$ cat config.mk
export PLATFORM = ihp-sg13g2
export DESIGN_NAME = rr_sel_arbiter
export DESIGN_NICKNAME = d
export VERILOG_FILES = /design/src/rtl/rr_sel_arbiter_pkg.sv /design/src/rtl/rr_sel_arbiter_pick.sv /design/src/rtl/rr_sel_arbiter.sv
export SDC_FILE = /design/constraint.sdc
export NUM_CORES = 1
export LEC_CHECK = 0
export BUFFER_PORTS_ARGS = -buffer_cell sg13g2_buf_2
export CORE_MARGIN = 30
export CORE_UTILIZATION = 60
export DETAILED_ROUTE_END_ITERATION = 8
export HOLD_SLACK_MARGIN = 0.1
export PLACE_DENSITY_LB_ADDON = 0.1
export SLEW_MARGIN = 20
export SYNTH_ARGS = -nofsm -noshare
export SYNTH_HDL_FRONTEND = slang
export SYNTH_SLANG_ARGS = --single-unit
$ cat constraint.sdc
create_clock -name clk -period 2.2 [get_ports clk]
set_input_delay 0.11 -clock clk [delete_from_list [all_inputs] [get_ports clk]]
set_output_delay 0.11 -clock clk [all_outputs]
set_load 0.02 [all_outputs]
$ cat src/rtl/rr_sel_arbiter_pkg.sv
// Shared types and the round-robin search helper for rr_sel_arbiter.
package arb_pkg;

  localparam int N_REQ = 8;
  localparam int IDX_W = 3;

  typedef enum logic [1:0] {
    IDLE  = 2'd0,
    GRANT = 2'd1,
    GAP   = 2'd2
  } arb_state_e;

  // Returns {found, idx}: first set req bit searching ptr, ptr+1, ... mod N_REQ.
  function automatic logic [IDX_W:0] next_rr(
    input logic [N_REQ-1:0] req,
    input logic [IDX_W-1:0] ptr
  );
    logic [2*N_REQ-1:0] dbl;
    logic [N_REQ-1:0]   rot;
    logic               found;
    logic [IDX_W-1:0]   off;
    dbl   = {req, req} >> ptr;
    rot   = dbl[N_REQ-1:0];
    found = 1'b0;
    off   = '0;
    for (int i = N_REQ - 1; i >= 0; i--) begin
      if (rot[i]) begin
        found = 1'b1;
        off   = IDX_W'(i);
      end
    end
    return {found, ptr + off};
  endfunction

endpackage

$ cat src/rtl/rr_sel_arbiter_pick.sv
// Combinational rotate/priority-find of req starting at ptr.
module rr_pick
  import arb_pkg::*;
(
  input  logic [N_REQ-1:0] req,
  input  logic [IDX_W-1:0] ptr,
  output logic             found,
  output logic [IDX_W-1:0] idx
);

  assign {found, idx} = next_rr(req, ptr);

endmodule

$ cat src/rtl/rr_sel_arbiter.sv
// Round-robin arbiter driving a 3-to-8 decoder's a/en with a forced gap.
// Define ARB_TIMEOUT_EN to bound grant length to MAX_HOLD cycles.
module rr_sel_arbiter
  import arb_pkg::*;
#(
  parameter int GAP_CYCLES = 1,
  parameter int MAX_HOLD   = 64
) (
  input  logic             clk,
  input  logic             rst_n,
  input  logic [N_REQ-1:0] req,
  input  logic             release_in,
  output logic [IDX_W-1:0] sel,
  output logic             sel_en,
  output logic             busy,
  output logic             timeout
);

  arb_state_e       state_q, state_d;
  logic [IDX_W-1:0] sel_q, sel_d;
  logic [IDX_W-1:0] ptr_q, ptr_d;
  logic [3:0]       gap_q, gap_d;
  logic             sel_en_q, sel_en_d;
  logic             busy_q, busy_d;
  logic             timeout_q, timeout_d;
  logic             pick_found;
  logic [IDX_W-1:0] pick_idx;
  logic             end_norm;
  logic             hold_hit;

  rr_pick u_pick (
    .req   (req),
    .ptr   (ptr_q),
    .found (pick_found),
    .idx   (pick_idx)
  );

`ifdef ARB_TIMEOUT_EN
  logic [7:0] hold_q, hold_d;

  always_comb begin
    hold_d = hold_q;
    if (state_q == IDLE) begin
      hold_d = '0;
    end else if (state_q == GRANT) begin
      hold_d = hold_q + 8'd1;
    end
  end

  assign hold_hit = (hold_q == 8'(MAX_HOLD - 1));

  always_ff @(posedge clk) begin
    if (!rst_n) begin
      hold_q <= '0;
    end else begin
      hold_q <= hold_d;
    end
  end
`else
  logic [7:0] unused_max_hold;
  assign unused_max_hold = 8'(MAX_HOLD);
  assign hold_hit = 1'b0;
`endif

  assign end_norm = release_in || !req[sel_q];

  always_comb begin
    state_d   = state_q;
    sel_d     = sel_q;
    ptr_d     = ptr_q;
    gap_d     = gap_q;
    sel_en_d  = sel_en_q;
    busy_d    = busy_q;
    timeout_d = 1'b0;
    unique case (state_q)
      IDLE: begin
        if (pick_found) begin
          sel_d    = pick_idx;
          ptr_d    = pick_idx + 3'd1;
          sel_en_d = 1'b1;
          busy_d   = 1'b1;
          state_d  = GRANT;
        end
      end
      GRANT: begin
        if (end_norm || hold_hit) begin
          sel_en_d  = 1'b0;
          gap_d     = 4'(GAP_CYCLES - 1);
          timeout_d = !end_norm;
          state_d   = GAP;
        end
      end
      GAP: begin
        if (gap_q == 4'd0) begin
          busy_d  = 1'b0;
          state_d = IDLE;
        end else begin
          gap_d = gap_q - 4'd1;
        end
      end
      default: begin
        sel_en_d = 1'b0;
        busy_d   = 1'b0;
        state_d  = IDLE;
      end
    endcase
  end

  always_ff @(posedge clk) begin
    if (!rst_n) begin
      state_q   <= IDLE;
      sel_q     <= '0;
      ptr_q     <= '0;
      gap_q     <= '0;
      sel_en_q  <= 1'b0;
      busy_q    <= 1'b0;
      timeout_q <= 1'b0;
    end else begin
      state_q   <= state_d;
      sel_q     <= sel_d;
      ptr_q     <= ptr_d;
      gap_q     <= gap_d;
      sel_en_q  <= sel_en_d;
      busy_q    <= busy_d;
      timeout_q <= timeout_d;
    end
  end

  assign sel     = sel_q;
  assign sel_en  = sel_en_q;
  assign busy    = busy_q;
  assign timeout = timeout_q;

endmodule

==> results by stage, run 1 <==
Outcome:
- The run finished with clean final reports.

Critical path:
- The arrival time of data at the critical path endpoint is 2.02 ns.
- The biggest fanout along the worst timing path is 8.
- The number of buffer and inverter stages on the critical path is 1.
- The critical register-to-register path startpoint is ptr_q[1].
- The endpoint of the worst-slack reg-to-reg timing path is ptr_q[2].
- The startpoint kind of the worst setup timing path is a flip-flop.
- The worst setup path is captured at a flip-flop.
- The family of cells with the greatest summed delay on the critical path is compound AO/OA/AOI/OAI gates.
- Traced cell by cell, the critical path runs through buf_1, mux2_1, mux4_1, a221oi_1, o21ai_1, a22oi_1, a221oi_1, or4_1, a221oi_1.
- By instance count, the cell type seen most on the critical path is sg13g2_a221oi_1.
- In this design, the stage delay of the slowest critical-path cell is 0.26 ns.
- For the worst setup path, the data required time is 2.24 ns.
- Measured in cells, the most critical reg-to-reg path has a length of 9.
- The worst register-to-register path has a setup slack of 0.22 ns.
- On the critical path, the stage with the largest delay is an instance of sg13g2_mux2_1.
- The path type of the worst setup path is reg -> reg.

Clock network:
- The H-tree was split into 2 levels.
- Buffers inserted to repair hold after CTS numbered 0.
- The buffer levels on the longest clock path is 2.
- Counting the buffers created by CTS gives 5.
- For the worst-skew pair, the clock arrives at the later sink with an insertion delay of 0.18 ns.
- In this run the clock root is driven by a sg13g2_buf_2.
- Post-CTS timing repair inserted 0 buffers for setup.
- The TritonCTS clock tree is built.
- The number of clock sinks is 15.
- The clock slew at the register clock pins of the worst setup and hold paths is 0.05 ns.
- The number of resized instances in the post-cts repair step is 0.

Route:
- The wire length after detailed routing is 5040 um.
- The number of DRC markers in iteration 0 is 118.
- After detailed routing, the number of remaining DRC violations is 0.
- The antenna violation net count after detailed routing is 0.
- The routed wirelength normalized by instance count is 24.7 um.
- Dividing the detail-routed via count by the number of cells gives 6.60.
- The vias after detailed routing is 1346.
- The first-pass iteration count of the detailed router is 4.

STA:
- The clock arrives with 0.00195 ns of skew.
- The max-slew violation count came to 0.
- Measured against its own limit, the worst slew margin works out to 0.856.
- The worst-margin pin slew is 0.361 ns.
- The number of endpoints failing setup at the final stage is 0.
- The minimum clock period is 1.98 ns.
- Across all setup checks in the final design, the least slack found is 0.224 ns.
- Static timing analysis puts the maximum clock frequency at 0.506 GHz.
- The number of endpoints with negative hold slack in the final report was 0.
- The max-fanout violation count is 0.
- The post-route setup TNS is 0 ns.
- Setup repair after global routing left no endpoint under its margin.
- The share of the clock period used by the worst path after layout is 0.898.

Yosys:
- After synthesis, the most frequently instantiated cells are sg13g2_nor2_1 (20), sg13g2_dfrbpq_1 (15), sg13g2_a21oi_1 (13), sg13g2_mux2_1 (13), sg13g2_o21ai_1 (11).
- The synthesized area divided by synthesized cell count is 15.4 um2.
- The count of mapped cells out of synthesis is 168.
- The largest total area in the synthesized netlist belongs to sg13g2_dfrbpq_1.
- For this run, the number of Yosys warnings is 1.
- The most frequently used cell type in the post-synthesis netlist is sg13g2_nor2_1.
- The share of Yosys cell area claimed by the top area cell type is 0.284.
- Among all flip-flop cells after synthesis, the most frequent one is sg13g2_dfrbpq_1.
- The number of synthesized register bits is 15.
- In the post-synthesis netlist, the biggest area contributors are sg13g2_dfrbpq_1 (28%), sg13g2_mux4_1 (12%), sg13g2_mux2_1 (9.1%).
- The area of the mapped netlist is 0.00259 mm2.
- The register area share after synthesis is 0.284.
- The count of distinct cell types in the synthesized netlist is 33.

Min path:
- The min-delay analysis places its worst path in the category in -> reg.
- The startpoint of the worst hold path is rst_n.
- The number of cells on the worst hold path is 2.
- The end of the worst hold path is gap_q[0].

Finish:
- The proportion of layout cells with a drive suffix above 1 is 0.118.
- At the end of the flow, the number of nets in the layout was 216.
- The count of placed standard cells in the final layout, fillers left out is 204.
- At the end of the flow the core is filled with cells to 0.669.
- 0 antenna diodes ended up in the layout.
- The area growth from synthesis to layout is 8.41%.

Floorplanning:
- After floorplanning, the core was divided into 17 placement rows.
- The vertical extent of the die is 126 um.
- The initial utilization of the core area, before any placement, comes to 0.617.
- The count of boundary I/O pins is 17.
- The horizontal die dimension is 126 um.
- The total area inside the core boundary comes to 0.00419 mm2.
- The tapcell count is 0.
- The area enclosed by the die boundary is 0.0158 mm2.

Power:
- The total chip power is 0.00131 W.
- The leakage component of the power is 97.4 nW.
- The areal power density over the cells is 468 mW/mm2.
- IR analysis of the VDD net gives a maximum drop of 4360 uV.

GRT:
- The number of antenna violations at the first check in global routing was 0.
- The global-route congestion overflow total is 0.
- The pin count of the biggest net entering global routing is 9.
- The via count of the first global-routing pass came to 1288.
- For this run, the total global-route usage over all layers was measured as 0.0438.
- The global-route wire length before repair is 7910 um.

Flow run:
- The max-capacitance violation count is 0.

Placed design:
- The count of input and output buffers is 16.
- At the placement stage, the worst setup path has a slack of 0.272 ns.
- The weighted congestion at the end of routability-driven global placement is 0.535.
- Once detailed placement completed, the half-perimeter wirelength came to 4100 um.
- After detailed placement, the design holds a cell count of 198.
-- worst reg2reg max path, stage by stage, from the launching register on --
cell and delay, ns:
sg13g2_dfrbpq_1 0.22, sg13g2_buf_1 0.24, sg13g2_mux2_1 0.26, sg13g2_mux4_1 0.19
sg13g2_a221oi_1 0.10, sg13g2_o21ai_1 0.14, sg13g2_a22oi_1 0.22, sg13g2_a221oi_1 0.13
sg13g2_or4_1 0.23, sg13g2_a221oi_1 0.11
-- layout make-up --
cell class	count	area [um2]
Timing Repair Buffer	22	191
Fill cell	230	1390
Tie cell	16	116
Inverter	10	54.4
Clock inverter	1	5.44
Sequential cell	15	735
Clock buffer	5	45.4
Multi-Input combinational cell	135	1660
-- registers in the layout, summed over array words and instances, names as in the netlist --
name,flops
busy,1
gap_q,4
ptr_q,3
sel,3
sel_en,1
state_q,2
timeout,1
-- metrics by stage --
stage               area [um2]  hold WS (ns)
floorplan                 2690         0.197
global placement          2760         0.298
detailed placement        2760         0.304
CTS                       2810         0.116
global route              2810         0.108
finish                    2810         0.121
-- logic make-up (layout without fill, tap and decap cells) --
logic type	count (synthesis)	count (layout)	synth area share
muxes	22	22	0.217
and+or+nand+nor	70	70	0.243
buffers and inverters	16	38	0.0694
DFF	15	15	0.284
AOI/OAI and AO/OA	37	37	0.148
xor gates and xnor gates	6	6	0.0336
other	2	16	0.00561
-- worst max path at each step --
stage             start       end  slack [ns]  depth (start not counted)
3_3_place_gp   ptr_q[1]  ptr_q[2]        0.36                         10
4_1_cts        ptr_q[1]  ptr_q[2]        0.25                          9
3_5_place_dp   ptr_q[1]  ptr_q[2]        0.27                          9
2_1_floorplan  ptr_q[1]  ptr_q[2]        0.55                         10
6_report       ptr_q[1]  ptr_q[2]        0.22                          9
5_1_grt        ptr_q[1]  ptr_q[2]        0.08                          9
-- per-layer routing --
layer   up-vias  global-route usage  part of all wire  wire length [um]
Metal5        -                   0                 0                 0
Metal4        0                   0             0.057               289
Metal3       48              0.0648              0.43              2150
Metal2      615               0.117              0.52              2610
Metal1      683                   -                 -                 -
-- where the power goes --
part           switching, W  internal, W  total [W]
Combinational      0.000351     0.000356   0.000707
Clock             0.0000639    0.0000463   0.000110
Sequential        0.0000476     0.000450   0.000498
Total              0.000462     0.000852    0.00131
-- layout by cell type, fill, tap and decap left out --
cell / netlist / final
sg13g2_nor4_2: 1 / 1
sg13g2_nand3_1: 5 / 5
sg13g2_dfrbpq_1: 15 / 15
sg13g2_buf_1: 1 / 5
sg13g2_mux2_1: 13 / 13
sg13g2_and4_1: 1 / 1
sg13g2_or2_1: 5 / 5
sg13g2_xor2_1: 1 / 1
sg13g2_a221oi_1: 5 / 5
sg13g2_xnor2_1: 5 / 5
sg13g2_a21oi_1: 13 / 13
sg13g2_and2_1: 4 / 4
sg13g2_tiehi: 1 / 15
sg13g2_or4_1: 2 / 2
sg13g2_o21ai_1: 11 / 11
sg13g2_nor3_1: 3 / 3
sg13g2_or3_1: 1 / 1
sg13g2_nand2_1: 9 / 9
sg13g2_nand2b_1: 8 / 8
sg13g2_a22oi_1: 5 / 5
sg13g2_buf_2: 3 / 22
sg13g2_inv_1: 10 / 11
sg13g2_mux2_2: 1 / 1
sg13g2_nor2_1: 20 / 20
sg13g2_nor2b_1: 6 / 6
sg13g2_nand4_1: 1 / 1
sg13g2_tielo: 1 / 1
sg13g2_a21o_1: 3 / 3
sg13g2_mux4_1: 8 / 8
sg13g2_and3_1: 2 / 2
sg13g2_nor4_1: 1 / 1
sg13g2_nand3b_1: 1 / 1
Power figures use the tool's default switching activity.
==> inputs of run 2 (changes only) <==
- CORE_UTILIZATION: 60 -> 54
- clock period: 2.2 -> 1.72 ns (I/O delays scaled with it)
==> run 2 against run 1 <==
Compared with the run above:
- flip-flop and latch count did not move
- maximum frequency rose by 18%
- cell count rose by 9.8%
- clock power rose by 25%
- wire length rose by 5.5%
- die area rose by 5.7%
- non-clock buffer count rose by 20
- clock skew rose by 0.0018 ns
- register-to-register slack got worse by 0.17 ns
- design area rose by 8.0%
- utilization fell by 2.0 points
- largest power group unchanged
- highest routed layer is now Metal5
==> results by stage, run 2 (synthesis gave the netlist of run 1 again) <==
Critical path:
- The critical register-to-register path startpoint is ptr_q[1].
- The slack of the worst reg-to-reg path is 0.05 ns.
- Data arrives at the worst endpoint at 1.71 ns.
- The critical path endpoint category is a flip-flop.
- The biggest fanout along the worst timing path is 7.
- The depth of the most critical reg-to-reg path is 9.
- The path type of the worst setup path is reg -> reg.
- The endpoint of the worst-slack reg-to-reg timing path is ptr_q[2].
- On the worst path, the slowest cell contributes a delay of 0.22 ns.
- STA puts the critical path data required time at 1.76 ns.
- Together, buffers and inverters on the worst path number 1.
- Walking the worst path, the cells encountered are buf_8, mux2_2, mux2_1, or2_1, nand3_1, and3_2, mux2_1, or4_1, a221oi_1.
- The cell that appears most often on the critical path is sg13g2_mux2_1.
- On the critical path, the stage with the largest delay is an instance of sg13g2_dfrbpq_2.
- The startpoint kind of the worst setup timing path is a flip-flop.
- On the critical path the largest part of the delay comes from simple AND/OR/NAND/NOR gates.

Route:
- In the routed design, unresolved DRC markers number 0.
- The vias after detailed routing is 1355.
- The pre-antenna-repair detailed-routing pass consisted of 4 iterations.
- The final layout contains routed wiring with a total length of 5320 um.
- The routed wirelength normalized by instance count is 23.7 um.
- The average vias per placed instance is 6.05.
- The detail route stage leaves a number of antenna-violating nets equal to 0.
- The number of DRC markers in iteration 0 is 83.

Finish:
- The final antenna diode count is 0.
- In the layout the commonest cells are sg13g2_buf_2 (25), sg13g2_nor2_1 (19), sg13g2_buf_1 (18).
- The register with the highest flop count is gap_q.
- The number of flip-flops under the largest register name is 4.
- The post-layout utilization of the core is 0.649.
- The net count of the finished layout is 236.
- Compared with the post-synthesis result, the final layout area differs by 17.0%.
- The library cell used most frequently in the layout, excluding fill and tap cells, is sg13g2_buf_2.
- In the final layout, the share of cells above drive strength 1 is 0.179.
- The final standard cell area without fillers is 0.00303 mm2.

GRT:
- Entering global routing, the biggest net connects 9 pins.
- The via count of the first global-routing pass is 1361.
- The global-route wire length before repair is 8270 um.
- The global-route usage over all layers is 0.0449.
- The total overflow left after global routing is 0.
- The number of antenna violations at the first check in global routing is 0.

STA:
- Setup repair after global routing could not meet its margin everywhere.
- The tightest hold margin is 0.202 ns.
- Between clock sinks in the finished design, the worst skew comes to 0.00371 ns.
- The max-slew violation count came to 0.
- The minimum clock period is 1.67 ns.
- The number of endpoints failing setup at the final stage is 0.
- The number of endpoints with negative hold slack in the final report was 0.
- Derived from the worst setup path, the maximum achievable clock frequency is 0.600 GHz.
- The share of the clock period used by the worst path after layout is 0.969.
- In this run the tightest slew margin relative to its limit is 0.898.
- The max-fanout violation count is 0.
- The worst-margin pin slew is 0.255 ns.
- The post-route setup TNS is 0 ns.

Clock network:
- For this design, the sink count on the clock tree is 15.
- In this run, CTS created clock tree buffers numbering 5.
- The clock network latency to the later pin of the worst-skew pair is 0.19 ns.
- In this run the deepest clock path goes through 2 buffers.
- Clock-pin slew was measured on the worst setup and hold paths at 0.05 ns.
- In this run the number of H-tree levels came out at 2.
- The cell sitting at the root of the clock tree is a sg13g2_buf_2.
- TritonCTS built the clock tree.

Floorplanning:
- The initial utilization of the core area, before any placement, comes to 0.554.
- The tapcell count is 0.
- The horizontal die dimension is 129 um.
- The die covers 0.0167 mm2.
- The vertical extent of the die is 129 um.
- After floorplanning, the core was sized to cover 0.00467 mm2.
- During I/O placement, the number of pins put on the boundary was 17.
- After floorplanning, the core was divided into 18 placement rows.

Power:
- The combinational group share of total power is 0.571.
- Internal power comes to 0.00118 W.
- The largest voltage drop on the vdd net is 4940 uV.
- The switching power share of the total is 0.345.
- Of the total power, the clock network draws 0.076.
- In this run the static leakage power is 119 nW.
- The share of total power dissipated in sequential elements is 0.353.
- For this design the total switching power over the nets is 0.000624 W.
- The total chip power is 0.00181 W.
- Dividing total power by cell area gives a power density of 597 mW/mm2.

Outcome:
- The flow ran to the end, and the final reports show no timing, DRC or antenna violations.

Min path:
- In this run the most critical hold path is launched from release_in.
- The end of the worst hold path is state_q[0].
- In this run the worst hold path is classified as in -> reg.
- The number of cells on the worst hold path is 4.

Flow run:
- The max-capacitance violation count is 0.

Placed design:
- The weighted congestion at the end of routability-driven global placement is 0.488.
- In this run the tool buffered the top-level ports with 16 buffer cells.
- The estimated wirelength of the detail-placed design is 4300 um.
- In this run the cell area measured after placement is 0.00284 mm2.
-- run 2: cell types whose count changed in the layout (fill, tap and decap cells not counted), sizes merged --
cell,change
dlygate4sd3,+1
buf,+19
-- run 2: metrics by stage --
step                instances  setup WS (ns)
detailed placement        208         0.0118
global placement          208         0.0723
global route              224        -0.0340
floorplan                 182         0.0710
finish                    224         0.0528
CTS                       215        0.00807
-- run 2: worst register-to-register path, stage by stage (launching register included) --
cell and delay (ns):
sg13g2_dfrbpq_2 0.22, sg13g2_buf_8 0.10, sg13g2_mux2_2 0.22, sg13g2_mux2_1 0.13
sg13g2_or2_1 0.12, sg13g2_nand3_1 0.05, sg13g2_and3_2 0.18, sg13g2_mux2_1 0.18
sg13g2_or4_1 0.20, sg13g2_a221oi_1 0.14
-- run 2: what timing repair did --
action | 4_1_cts | 5_1_grt
setup buffers | 0 | 9
setup endpoints to repair | 1 | 5
hold buffers | 1 | 0
pin swaps | 0 | 10
gates resized for setup | 2 | 15
hold endpoints to repair | 1 | 0
-- run 2: worst max-delay path by stage --
| stage | endpoint | startpoint | depth (start not counted) | slack, ns |
|---|---|---|---|---|
| detailed placement | ptr_q[2] | ptr_q[1] | 9 | 0.01 |
| global route | ptr_q[1] | ptr_q[1] | 9 | -0.03 |
| finish | ptr_q[2] | ptr_q[1] | 9 | 0.05 |
| global placement | ptr_q[2] | ptr_q[1] | 9 | 0.07 |
| CTS | ptr_q[2] | ptr_q[1] | 9 | 0.008 |
| floorplan | ptr_q[2] | ptr_q[1] | 10 | 0.07 |
-- run 2: power by group through the flow --
stage	sequential, W	combinational (W)	clock (W)
6_report	0.000638	0.00103	0.000137
5_1_grt	0.000645	0.00111	0.000154
4_1_cts	0.000635	0.000957	0.000139
3_5_place_dp	0.000643	0.000948	0
3_3_place_gp	0.000639	0.000918	0
2_1_floorplan	0.000641	0.000769	0
-- run 2: layout make-up --
type	instances	area, um2
multi-input combinational	135	1680
fill	240	1640
tie	16	116
timing repair buffer	42	390
sequential	15	737
inverter	10	54.4
clock buffer	5	45.4
clock inverter	1	5.44
-- run 2: metal layers --
metal	track usage	part of all wire	vias to the layer above	wire length, um
Metal5	0	0.0019	-	10
Metal4	0.000854	0.022	2	116
Metal2	0.114	0.56	594	2970
Metal3	0.0696	0.42	39	2220
Metal1	-	-	720	-
